<file path="src/rtl/pmem_write_buffer_if.sv">
// Line-memory bus shared by the cache-facing and memory-facing sides of the
// write buffer. The protocol is the same on both sides:
//   read/write  : request, held by the master until resp
//   address     : line address (bits [3:0] carry no meaning)
//   wdata       : line to write
//   rdata       : line returned, valid while resp is high
//   resp        : one-cycle completion pulse from the slave
// master drives the request side; slave drives rdata/resp.
interface pmem_write_buffer_if;
  logic         read;
  logic         write;
  logic [15:0]  address;
  logic [127:0] wdata;
  logic [127:0] rdata;
  logic         resp;

  modport master (output read, write, address, wdata, input rdata, resp);
  modport slave  (input read, write, address, wdata, output rdata, resp);
endinterface

</file>
<file path="src/rtl/pmem_write_buffer.sv">
// Line-granular write buffer between the L1 cache and physical memory.
// Writebacks are acknowledged once buffered and drained in FIFO order in the
// background; reads that hit a buffered line are served from the buffer, and
// repeat writes to a buffered line coalesce in place.
// Ports:
//   clk, rst_n : clock, asynchronous active-low reset
//   cmem       : cache-facing bus (slave)
//   pmem       : physical-memory bus (master); all outputs come from
//                registers, never combinationally from cmem
module pmem_write_buffer #(
  parameter int DEPTH = 2
) (
  input  logic                clk,
  input  logic                rst_n,
  pmem_write_buffer_if.slave  cmem,
  pmem_write_buffer_if.master pmem
);
  localparam int             PW       = $clog2(DEPTH);
  localparam logic [PW:0]    CNT_FULL = (PW+1)'(DEPTH);

  typedef enum logic [1:0] {PM_IDLE = 2'd0, PM_READ = 2'd1, PM_WRITE = 2'd2} pm_state_e;

  pm_state_e                r_state;
  logic [DEPTH-1:0]         r_valid;
  logic [DEPTH-1:0][11:0]   r_tag;
  logic [DEPTH-1:0][127:0]  r_data;
  logic [PW-1:0]            r_head;
  logic [PW-1:0]            r_tail;
  logic [PW:0]              r_count;
  logic                     r_cresp;
  logic [127:0]             r_crdata;
  logic                     r_pread;
  logic                     r_pwrite;
  logic [15:0]              r_paddr;

  logic [11:0]   w_tag;
  logic          w_hit;
  logic [PW-1:0] w_hit_idx;
  logic          w_full;
  logic          w_pop;
  logic          w_wr;
  logic          w_drain_hit;
  logic          w_coalesce;
  logic          w_alloc;
  logic          w_rd;
  logic          w_rd_hit;
  logic          w_rd_miss;
  logic          w_unused;

  assign w_tag    = cmem.address[15:4];
  assign w_unused = ^cmem.address[3:0];

  // Tags are unique among valid entries: allocation only happens on a miss.
  always_comb begin
    w_hit     = 1'b0;
    w_hit_idx = '0;
    for (int i = 0; i < DEPTH; i++) begin
      if (r_valid[i] && (r_tag[i] == w_tag)) begin
        w_hit     = 1'b1;
        w_hit_idx = PW'(i);
      end
    end
  end

  assign w_full      = (r_count == CNT_FULL);
  assign w_pop       = (r_state == PM_WRITE) && pmem.resp;
  // A request is only looked at while no response is outstanding.
  assign w_wr        = cmem.write && !r_cresp;
  // The line on the memory bus must not change under the drain; a write to it
  // waits for the pop and then allocates a fresh entry.
  assign w_drain_hit = (r_state == PM_WRITE) && (w_hit_idx == r_head);
  assign w_coalesce  = w_wr && w_hit && !w_drain_hit;
  assign w_alloc     = w_wr && !w_hit && !w_full;
  // While PM_READ is active the read request on cmem is the one being serviced.
  assign w_rd        = cmem.read && !r_cresp && (r_state != PM_READ);
  assign w_rd_hit    = w_rd && w_hit;
  assign w_rd_miss   = w_rd && !w_hit;

  always_ff @(posedge clk or negedge rst_n) begin
    if (!rst_n) begin
      r_state  <= PM_IDLE;
      r_valid  <= '0;
      r_tag    <= '0;
      r_data   <= '0;
      r_head   <= '0;
      r_tail   <= '0;
      r_count  <= '0;
      r_cresp  <= 1'b0;
      r_crdata <= '0;
      r_pread  <= 1'b0;
      r_pwrite <= 1'b0;
      r_paddr  <= '0;
    end else begin
      r_cresp <= 1'b0;

      if (w_coalesce) begin
        r_data[w_hit_idx] <= cmem.wdata;
        r_cresp           <= 1'b1;
      end

      if (w_alloc) begin
        r_valid[r_tail] <= 1'b1;
        r_tag[r_tail]   <= w_tag;
        r_data[r_tail]  <= cmem.wdata;
        r_tail          <= r_tail + 1'b1;
        r_cresp         <= 1'b1;
      end

      if (w_rd_hit) begin
        r_crdata <= r_data[w_hit_idx];
        r_cresp  <= 1'b1;
      end

      // Tail never equals head while a pop and an allocate coincide
      // (that needs 0 < count < DEPTH), so these slot writes cannot collide.
      if (w_pop) begin
        r_valid[r_head] <= 1'b0;
        r_head          <= r_head + 1'b1;
      end

      case ({w_alloc, w_pop})
        2'b10:   r_count <= r_count + 1'b1;
        2'b01:   r_count <= r_count - 1'b1;
        default: r_count <= r_count;
      endcase

      case (r_state)
        PM_IDLE: begin
          if (w_rd_miss) begin
            r_state <= PM_READ;
            r_pread <= 1'b1;
            r_paddr <= {w_tag, 4'h0};
          end else if (r_count != '0) begin
            r_state  <= PM_WRITE;
            r_pwrite <= 1'b1;
            r_paddr  <= {r_tag[r_head], 4'h0};
          end
        end
        PM_READ: begin
          if (pmem.resp) begin
            r_state  <= PM_IDLE;
            r_pread  <= 1'b0;
            r_paddr  <= '0;
            r_crdata <= pmem.rdata;
            r_cresp  <= 1'b1;
          end
        end
        PM_WRITE: begin
          if (pmem.resp) begin
            r_state  <= PM_IDLE;
            r_pwrite <= 1'b0;
            r_paddr  <= '0;
          end
        end
        default: begin
          r_state  <= PM_IDLE;
          r_pread  <= 1'b0;
          r_pwrite <= 1'b0;
          r_paddr  <= '0;
        end
      endcase
    end
  end

  assign cmem.resp    = r_cresp;
  assign cmem.rdata   = r_crdata;
  assign pmem.read    = r_pread;
  assign pmem.write   = r_pwrite;
  assign pmem.address = r_paddr;
  // Head entry is frozen for the whole drain, so the registered data is stable.
  assign pmem.wdata   = r_pwrite ? r_data[r_head] : '0;
endmodule

</file>
<file path="src/flat_wrapper.sv">
// flat-port wrapper written by rule: the top's interface ports become plain ports
module pmem_write_buffer_flat 
#(
  parameter int DEPTH = 2
)
  (clk, rst_n, cmem_read, cmem_write, cmem_address, cmem_wdata, cmem_rdata, cmem_resp, pmem_read, pmem_write, pmem_address, pmem_wdata, pmem_rdata, pmem_resp);
  pmem_write_buffer_if cmem_i ();
  pmem_write_buffer_if pmem_i ();
  input  logic clk;
  input  logic rst_n;
  input wire logic [$bits(cmem_i.read)-1:0] cmem_read;
  input wire logic [$bits(cmem_i.write)-1:0] cmem_write;
  input wire logic [$bits(cmem_i.address)-1:0] cmem_address;
  input wire logic [$bits(cmem_i.wdata)-1:0] cmem_wdata;
  output wire logic [$bits(cmem_i.rdata)-1:0] cmem_rdata;
  output wire logic [$bits(cmem_i.resp)-1:0] cmem_resp;
  output wire logic [$bits(pmem_i.read)-1:0] pmem_read;
  output wire logic [$bits(pmem_i.write)-1:0] pmem_write;
  output wire logic [$bits(pmem_i.address)-1:0] pmem_address;
  output wire logic [$bits(pmem_i.wdata)-1:0] pmem_wdata;
  input wire logic [$bits(pmem_i.rdata)-1:0] pmem_rdata;
  input wire logic [$bits(pmem_i.resp)-1:0] pmem_resp;
  assign cmem_i.read = cmem_read;
  assign cmem_i.write = cmem_write;
  assign cmem_i.address = cmem_address;
  assign cmem_i.wdata = cmem_wdata;
  assign cmem_rdata = cmem_i.rdata;
  assign cmem_resp = cmem_i.resp;
  assign pmem_read = pmem_i.read;
  assign pmem_write = pmem_i.write;
  assign pmem_address = pmem_i.address;
  assign pmem_wdata = pmem_i.wdata;
  assign pmem_i.rdata = pmem_rdata;
  assign pmem_i.resp = pmem_resp;
  pmem_write_buffer #(.DEPTH(DEPTH)) u_core (.clk(clk), .rst_n(rst_n), .cmem(cmem_i), .pmem(pmem_i));
endmodule
</file>
<file path="config.mk">
export PLATFORM = ihp-sg13g2
export DESIGN_NAME = pmem_write_buffer_flat
export DESIGN_NICKNAME = d
export VERILOG_FILES = /design/src/rtl/pmem_write_buffer_if.sv /design/src/rtl/pmem_write_buffer.sv /design/src/flat_wrapper.sv
export SDC_FILE = /design/constraint.sdc
export NUM_CORES = 1
export LEC_CHECK = 0
export BUFFER_PORTS_ARGS = -buffer_cell sg13g2_buf_2
export CAP_MARGIN = 20
export CORE_UTILIZATION = 30
export DETAILED_ROUTE_END_ITERATION = 10
export PLACE_DENSITY = 0.51
export SLEW_MARGIN = 20
export SYNTH_ARGS = -nofsm -noshare
export SYNTH_HDL_FRONTEND = slang
export SYNTH_SLANG_ARGS = --single-unit
</file>
<file path="constraint.sdc">
create_clock -name clk -period 2.1 [get_ports clk]
set_clock_uncertainty 0.1 [all_clocks]
set_input_delay 0.42 -clock clk [delete_from_list [all_inputs] [get_ports clk]]
set_output_delay 0.42 -clock clk [all_outputs]
set_load 0.01 [all_outputs]
</file>
# == Word-level counts from Yosys, hierarchy flattened ==
# Index checks and enable logic that the tools add are counted.
# totals
regBits,435
latch_bits,0
ram_bits,0
mem_bits_ro,0
in_bits,277
output_inout_bits,275
memories,0
# classes
addsub,4
mul,0
div,0
magnitude_cmp,6
n_eq_ne,16
shift,0
n_mux,50
n_bitwise,5
n_reduce_logical,27
# op_table
cell,n
2-to-1 mux 128 bit,10
bitwise mux 256 bit,2
2-to-1 mux 256 bit,2
demux 128 bit (select 1 bit),2
2-to-1 mux 16 bit,3
2-to-1 mux 12 bit,3
one-hot mux 16 bit (2 select lines),1
bitwise mux 24 bit,1
== test 12 bit,2
logical AND 1 bit,16
2-to-1 mux 1 bit,14
demux 12 bit (select 1 bit),1
2-to-1 mux 2 bit,5
inequality test 2 x 1 -> 1 bit (second input constant),4
one-hot mux 2 bit (2 select lines),2
== test 2 bit (second input constant),3
less-than comparator 1 x 2 -> 1 bit (second input constant),3
inequality test 2 bit (second input constant),3
one-hot mux 1 bit (3 select lines),2
== test 2 x 1 -> 1 bit (second input constant),2
zero test 1 bit,4
AND reduction 4 bit,1
nonzero test 2 bit,2
greater-or-equal comparator 1 bit (second input constant),3
14 further kinds,17

# == Depth between registers and ports, before layout ==
# Gate-level depths: netlist of run 1.
# depth
ltp_word,12
ltp_mapped,12
ltp_nobuf,6

# == Worst setup path before layout of run 1 ==
# OpenSTA, ideal clock, no wires.
# synth_path
path_kind,input to register
start,in cmem_address[7]
end,"reg u_core.r_crdata[100], in the netlist u_core.cmem.rdata[100]"
arrival_time_ps,1641
t_required_ps,1878
path_slack_ps,238
path_stages,10
path_buffers,4
path_cell_list,buf_4 xor2_1 nor4_2 and4_1 buf_8 buf_8 buf_2 mux2_1 mux2_1 mux2_1
# synth_between
elab_chain_cells,8
word_cells_on_any_way,13
classes_between,2 x eq/ne; 8 x mux; 3 x reduce/logical
# synth_rtl
item,line,source
"start, declared",flat_wrapper.sv:13,input wire logic [$bits(cmem_i.address)-1:0] cmem_address;
== test 12 bit,pmem_write_buffer.sv:58,if (r_valid[i] && (r_tag[i] == w_tag)) begin
logical AND 1 bit,pmem_write_buffer.sv:58,
2-to-1 mux 1 bit,pmem_write_buffer.sv:58,
2-to-1 mux 128 bit (implied by the code) / 2-to-1 mux 1 bit (equally long branches),"pmem_write_buffer.sv:110, pmem_write_buffer.sv:58",
2-to-1 mux 128 bit (implied by the code) / logical AND 1 bit (equally long branches),"pmem_write_buffer.sv:110, pmem_write_buffer.sv:76",
2-to-1 mux 128 bit (*),pmem_write_buffer.sv:109,if (w_rd_hit) begin
2-to-1 mux 128 bit,pmem_write_buffer.sv:140,if (pmem.resp) begin
2-to-1 mux 128 bit (*),pmem_write_buffer.sv:127,case (r_state)
"end signal, assigned",pmem_write_buffer.sv:110,r_crdata <= r_data[w_hit_idx];
"end signal, assigned",pmem_write_buffer.sv:144,r_crdata <= pmem.rdata;
"end, declared",pmem_write_buffer.sv:31,logic [127:0] r_crdata;
# Mark *: on every way between the ends. The rest lies on a longest branch, timed or not. The select of a mux whose other input is x is not followed.
# A chain may end at the register's enable or synchronous reset.

# == Worst setup path after layout of run 1 ==
# layout_path
start,reg u_core.r_head
end,out pmem_wdata[1]
# layout_between
elab_chain_cells,3
# layout_rtl
item,line,source
"start, declared",pmem_write_buffer.sv:27,logic [PW-1:0] r_head;
"start signal, assigned",pmem_write_buffer.sv:118,r_head <= r_head + 1'b1;
2-to-1 mux 128 bit (implied by the code) (2 in a row),pmem_write_buffer.sv:171,assign pmem.wdata = r_pwrite ? r_data[r_head] : '0;
2-to-1 mux 128 bit,pmem_write_buffer.sv:171,
"end, declared",flat_wrapper.sv:20,output wire logic [$bits(pmem_i.wdata)-1:0] pmem_wdata;
# Every way passes these cells. The select of a mux whose other input is x is not followed.

==> results of run 1 <==
-- metrics by stage --
stage	power [mW]	std cells	utilization	setup slack [ns]	cell area [µm²]
detailed placement	32.9	2403	0.354	-0.340	47800
CTS	40.1	2469	0.376	0.0600	50700
global route	41.6	2471	0.376	0.0103	50700
finish	39.7	2471	0.376	0.183	50700
global placement	32.8	2401	0.354	-0.0838	47800
floorplan	27.2	1677	-	0.238	40800
-- registers in the layout, indices dropped and copies added, names as in the netlist --
signal               flops
u_core.cmem.rdata      128
u_core.cmem.resp         1
u_core.pmem.address     12
u_core.pmem.read         1
u_core.pmem.write        1
u_core.r_count           2
u_core.r_data          256
u_core.r_head            1
u_core.r_state           2
u_core.r_tag            24
u_core.r_tail            1
u_core.r_valid           2
-- critical path, stage by stage, from the launching register on --
cell and delay, ns:
dfrbpq_2 0.29, buf_8 0.13, buf_1 0.24, mux2_1 0.24, and2_1 0.10, buf_2 0.09
-- power groups by stage --
stage	Sequential, mW	Clock, mW	Combinational [mW]
2_1_floorplan	18.3	0	8.83
4_1_cts	18.6	7.09	14.4
6_report	18.6	7.01	14.1
3_5_place_dp	18.7	0	14.3
5_1_grt	19.0	7.39	15.3
3_3_place_gp	18.6	0	14.3
-- cells by family after synthesis --
group,synth area share
AND/OR/NAND/NOR,0.0477
multiplexers,0.355
XOR/XNOR,0.0103
flip-flops,0.518
other,0.000178
buffers and inverters,0.0574
AO/OA/AOI/OAI,0.0120
-- per-layer routing --
| layer | GRT usage | share of wire |
|---|---|---|
| Metal5 | 0 | 0.000098 |
| Metal3 | 0.141 | 0.49 |
| Metal4 | 0 | 0.0050 |
| Metal2 | 0.181 | 0.51 |
-- cell usage after synthesis, drive strengths merged, types with 2 or more instances --
master  count
dfrbpq    431
nor2b       5
mux2      798
nand2      11
a21o        3
nor2        9
o21ai      21
and2      142
a21oi      18
xnor2      15
nand3       5
nand4      17
xor2       14
a22oi       6
nand3b      2
or2         4
and4        2
inv         9
nor4        2
nand2b      6
buf       148
nor3        2
-- placed cells by master, fill, tap and decap left out, types with 17 or more instances in the layout --
cell type	instances
nand4_1	17
buf_4	19
and2_1	142
buf_16	77
buf_2	603
buf_1	168
buf_8	74
dfrbpq_1	430
mux2_1	798
o21ai_1	21
-- final timing paths --
check,end,slack [ns]
hold / removal,u_core.r_valid[0],0.19
hold reg to reg,u_core.r_valid[0],0.19
setup reg to reg,u_core.cmem.rdata[28],0.19
min in group asynchronous,u_core.r_data[129],0.44
max in group asynchronous,u_core.r_data[8],0.86
setup / recovery,pmem_wdata[1],0.18
-- area by class of cell --
| type | count | area [µm²] | area share |
|---|---|---|---|
| Sequential cell | 431 | 21100 | 0.416 |
| Clock inverter | 1 | 5.44 | 0.000107 |
| Clock buffer | 65 | 2950 | 0.0581 |
| Inverter | 9 | 49.0 | 0.000966 |
| Timing Repair Buffer | 876 | 9260 | 0.182 |
| Tie cell | 4 | 29.0 | 0.000572 |
| Multi-Input combinational cell | 1085 | 17300 | 0.342 |
-- what timing repair did --
action                                  4_1_cts  5_1_grt
endpoints found under the setup margin       59       10
gates resized for setup                       2        0
pin swaps                                     0        1
hold endpoints to repair                      0        0
hold buffers                                  0        0
setup buffers                                 0        2
==> results_dict.tcl, run 1 <==
set metrics [dict create \
    cts_tree "done" \
    wl_metal2_mm 52.0 \
    finalSetupTns_ns 0 \
    grt_pass1_vias 17500 \
    fmax_mhz 522 \
    yosysWarnings 1 \
    yosys_register_bits 431 \
    powerDensity_nw_per_um2 782 \
    grt_overflow 0 \
    yosys.area.top_type "dfrbpq_1" \
    start_kind "flip-flop" \
    drc_errors 0 \
    whs_path_depth 2 \
    drive_gt1_frac 0.316 \
    worstPathRequired_ns 1.58 \
    cap_violations 0 \
    cts_made_buffers 63 \
    grt_start_max_net_pins 9 \
    p_comb_frac 0.355 \
    vdd_drop_max_mv 8.75 \
    portBuffers 543 \
    hold_slack_ns 0.193 \
    via_per_inst 6.04 \
    hold_viol 0 \
    die_w_um 404 \
    cp_max_fo 8 \
    clock_latency_ns 0.30 \
    synth_area_leaders "dfrbpq_1 52%, mux2_1 35%, and2_1 3.2%, buf_8 2.0%, buf_16 1.3%" \
    ys_seq_area_frac 0.518 \
    ys.flop_type "dfrbpq_1" \
    clk_pin_slew_ns 0.03 \
    relSlewSlack 0.856 \
    diodes 0 \
    period_needed_ns 1.92 \
    final.fill_count 8252 \
    min_path_type "reg2reg" \
    grt_pass1_wl_mm 147 \
    coreArea_um2 135000 \
    syn-cell-area_um2 40800 \
    crit_path_end_kind "output port" \
    die_h_um 404 \
    track_usage 0.0798 \
    p_seq_frac 0.468 \
    status "complete, no violations" \
    r2r-start "u_core.r_tag[8]" \
    antenna_found_initial 0 \
    wirelength_mm 102 \
    critPathKind "reg2out" \
    rsz0062_at_grt "no" \
    worst_ep_arrival_time_ns 1.40 \
    cts-htree-levels 3 \
    ant_nets 0 \
    hold_start "u_core.r_valid[0]" \
    internal_power_mw 29.7 \
    cts-root-buf "buf_16" \
    synth_cell_types 32 \
    first_iter_violations 533 \
    synth.top_cell.area_share 0.518 \
    reg2reg_depth 10 \
    metal4_length_um 514 \
    switching_share 0.251 \
    drv_fanout 0 \
    clockBufferDepth 3 \
    area_growth_pct 24.4 \
    dr.pass1.iters 4 \
    num-nets-final 2747 \
    drv_slew 0 \
    synthCells 1674 \
    num_rows 97 \
    gp_congestion 0.614 \
    wl_metal3_mm 49.9 \
    die_area_um2 163000 \
    setup_viol_count_final 0 \
    hpwl_mm 82.5 \
    startpoint "u_core.r_head" \
    pwr-share-clk 0.177 \
    tap_cells 0 \
    post_drt_wl_per_cell_um 41.5 \
    io_pins 552 \
    p_leak_nw 5680 \
    postSynthAreaPerCell_um2 24.4 \
    tightest_slew_ns 0.360 \
    initial_core_util 0.302 \
    p_switching_mw 9.96 \
    period_share 0.913 \
    vias 14900 \
    clock-sinks 431 \
]
Note: power is estimated with default switching activity, not from simulation.
==> run 2, diff against run 1 <==
- CORE_UTILIZATION: 30 -> 35
- PLACE_DENSITY: 0.51 -> 0.58
- clock period: 2.1 -> 2.2 ns (I/O delays scaled with it)
==> run 2 against run 1 <==
Cell count shrank 1.1%. Hold slack is essentially flat. Global-route usage grew 0.81 points. Die area shrank 13%. Critical path depth grew 5. Non-clock buffer count shrank 27. Sequential share of layout area grew 0.42 points. Routed wire length shrank 3.9%.
==> results_dict.tcl, run 2 (synthesis results as in run 1) <==
set metrics [dict create \
    status "complete, no violations" \
    grt_pass1_vias 17200 \
    die_h_um 376 \
    drc_errors 0 \
    vdd_drop_max_mv 9.95 \
    switching_share 0.249 \
    clockBufferDepth 3 \
    tightest_slew_ns 0.366 \
    ant_nets 0 \
    antenna_found_initial 1 \
    p_switching_mw 9.37 \
    die_area_um2 142000 \
    p_seq_frac 0.473 \
    num-nets-final 2720 \
    portBuffers 543 \
    hpwl_mm 79.3 \
    crit_path_end_kind "flip-flop" \
    diodes 0 \
    dp_cells 2378 \
    powerDensity_nw_per_um2 748 \
    relSlewSlack 0.854 \
    instances_no_fill 2444 \
    post-route-cell-area_um2 50200 \
    post-route-util 0.438 \
    start_kind "primary input" \
    p_leak_nw 4460 \
    first_iter_violations 565 \
    dr.pass1.iters 4 \
    final_cell_mix "798 x mux2_1, 591 x buf_2, 431 x dfrbpq_1" \
    clock-sinks 431 \
    drv_fanout 0 \
    cts_hold_buf 0 \
    slowest_stage "or4_1" \
    post_drt_wl_per_cell_um 40.3 \
    area_growth_pct 23.1 \
    gp_congestion 0.611 \
    cts_tree "done" \
    worst_ep_arrival_time_ns 2.05 \
    cp_max_fo 7 \
    critPathKind "in2reg" \
    clk_pin_slew_ns 0.03 \
    vias 15000 \
    cts-htree-levels 3 \
    grt_pass1_wl_mm 142 \
    drv_slew 0 \
    worstPathRequired_ns 2.27 \
    rsz0062_at_grt "no" \
    drive_gt1_frac 0.307 \
    internal_power_mw 28.2 \
    cp_cell_sequence "buf_2 > xnor2_1 > nand4_1 > buf_2 > or4_1 > a21oi_2 > buf_8 > buf_1 > mux2_1 > mux2_1" \
    pwr-share-clk 0.177 \
    coreArea_um2 115000 \
    p_comb_frac 0.350 \
    die_w_um 376 \
    initial_core_util 0.356 \
    tap_cells 0 \
    period_needed_ns 1.98 \
    grt_overflow 0 \
    dpl_cell_area_um2 47300 \
    pre_cts_ws_ns -0.127 \
    period_share 0.901 \
    cts-root-buf "buf_16" \
    via_per_inst 6.12 \
    cts_resized 0 \
    regMostFlops "u_core.r_data" \
    wirelength_mm 98.4 \
    postCtsSetupBuffers 0 \
    setup_ws_ns 0.217 \
    grt_start_max_net_pins 9 \
    hold_viol 0 \
    setup_viol_count_final 0 \
    min_path_type "reg2reg" \
    fmax_mhz 504 \
    cts_made_buffers 63 \
    clock_latency_ns 0.29 \
    io_pins 552 \
    cap_violations 0 \
    layout_commonest_cell "mux2_1" \
    num_rows 89 \
    track_usage 0.0879 \
    largest_reg_flops 256 \
    slowest_delay_ns 0.27 \
]
[run 2: cell types whose count changed in the layout (fill, tap and decap cells not counted)]
cell / delta
buf_1: +2
buf_16: -1
buf_2: -12
buf_4: -1
buf_8: -15
dfrbpq_1: +1
dfrbpq_2: -1
[run 2: final timing paths]
path | slack (ns) | to | cells past startpoint | from
setup reg to reg | 0.25 | u_core.cmem.rdata[41] | 9 | u_core.r_tag[8]
hold reg to reg | 0.19 | u_core.r_valid[1] | 2 | u_core.r_valid[1]
hold / removal | 0.19 | u_core.r_valid[1] | 2 | u_core.r_valid[1]
min in group asynchronous | 0.49 | u_core.cmem.rdata[126] | 2 | rst_n
setup / recovery | 0.22 | u_core.cmem.rdata[41] | 10 | cmem_address[12]
max in group asynchronous | 0.94 | u_core.r_data[10] | 4 | rst_n
[run 2: through the flow]
step	total power [mW]	TNS (ns)	hold WS (ns)
after floorplan	25.9	0	0.163
after global placement	30.9	-5.20	0.179
after detailed placement	31.1	-9.21	0.188
after CTS	37.9	0	0.165
after global routing	39.3	0	0.158
final	37.6	0	0.193
[run 2: layout make-up]
type                    instances  area (µm²)
tie cells                       4        29.0
fillers                      6577       64400
repair buffers                849        8750
flip-flops and latches        431       21100
clock inverters                 1        5.44
clock buffers                  65        2950
multi-input cells            1085       17300
inverters                       9        49.0
[run 2: power groups by stage]
| stage | registers [mW] | clock network (mW) | logic [mW] |
|---|---|---|---|
| 6_report | 17.8 | 6.64 | 13.2 |
| 2_1_floorplan | 17.5 | 0 | 8.43 |
| 4_1_cts | 17.8 | 6.71 | 13.4 |
| 3_5_place_dp | 17.9 | 0 | 13.3 |
| 3_3_place_gp | 17.7 | 0 | 13.2 |
| 5_1_grt | 18.1 | 7.00 | 14.2 |
[run 2: per-layer routing]
| layer | GRT usage | wire length, µm | up-vias |
|---|---|---|---|
| Metal5 | 0 | 76 | - |
| Metal4 | 0.000591 | 510 | 8 |
| Metal3 | 0.156 | 48300 | 73 |
| Metal2 | 0.198 | 49500 | 7052 |
| Metal1 | - | - | 7824 |
[run 2: critical path: cells and delay by family]
kind,cells,cell delay [ns]
xor+xnor,1,0.11
simple gates,2,0.47
mux,2,0.33
compound gates,1,0.14
buf+inv,4,0.54
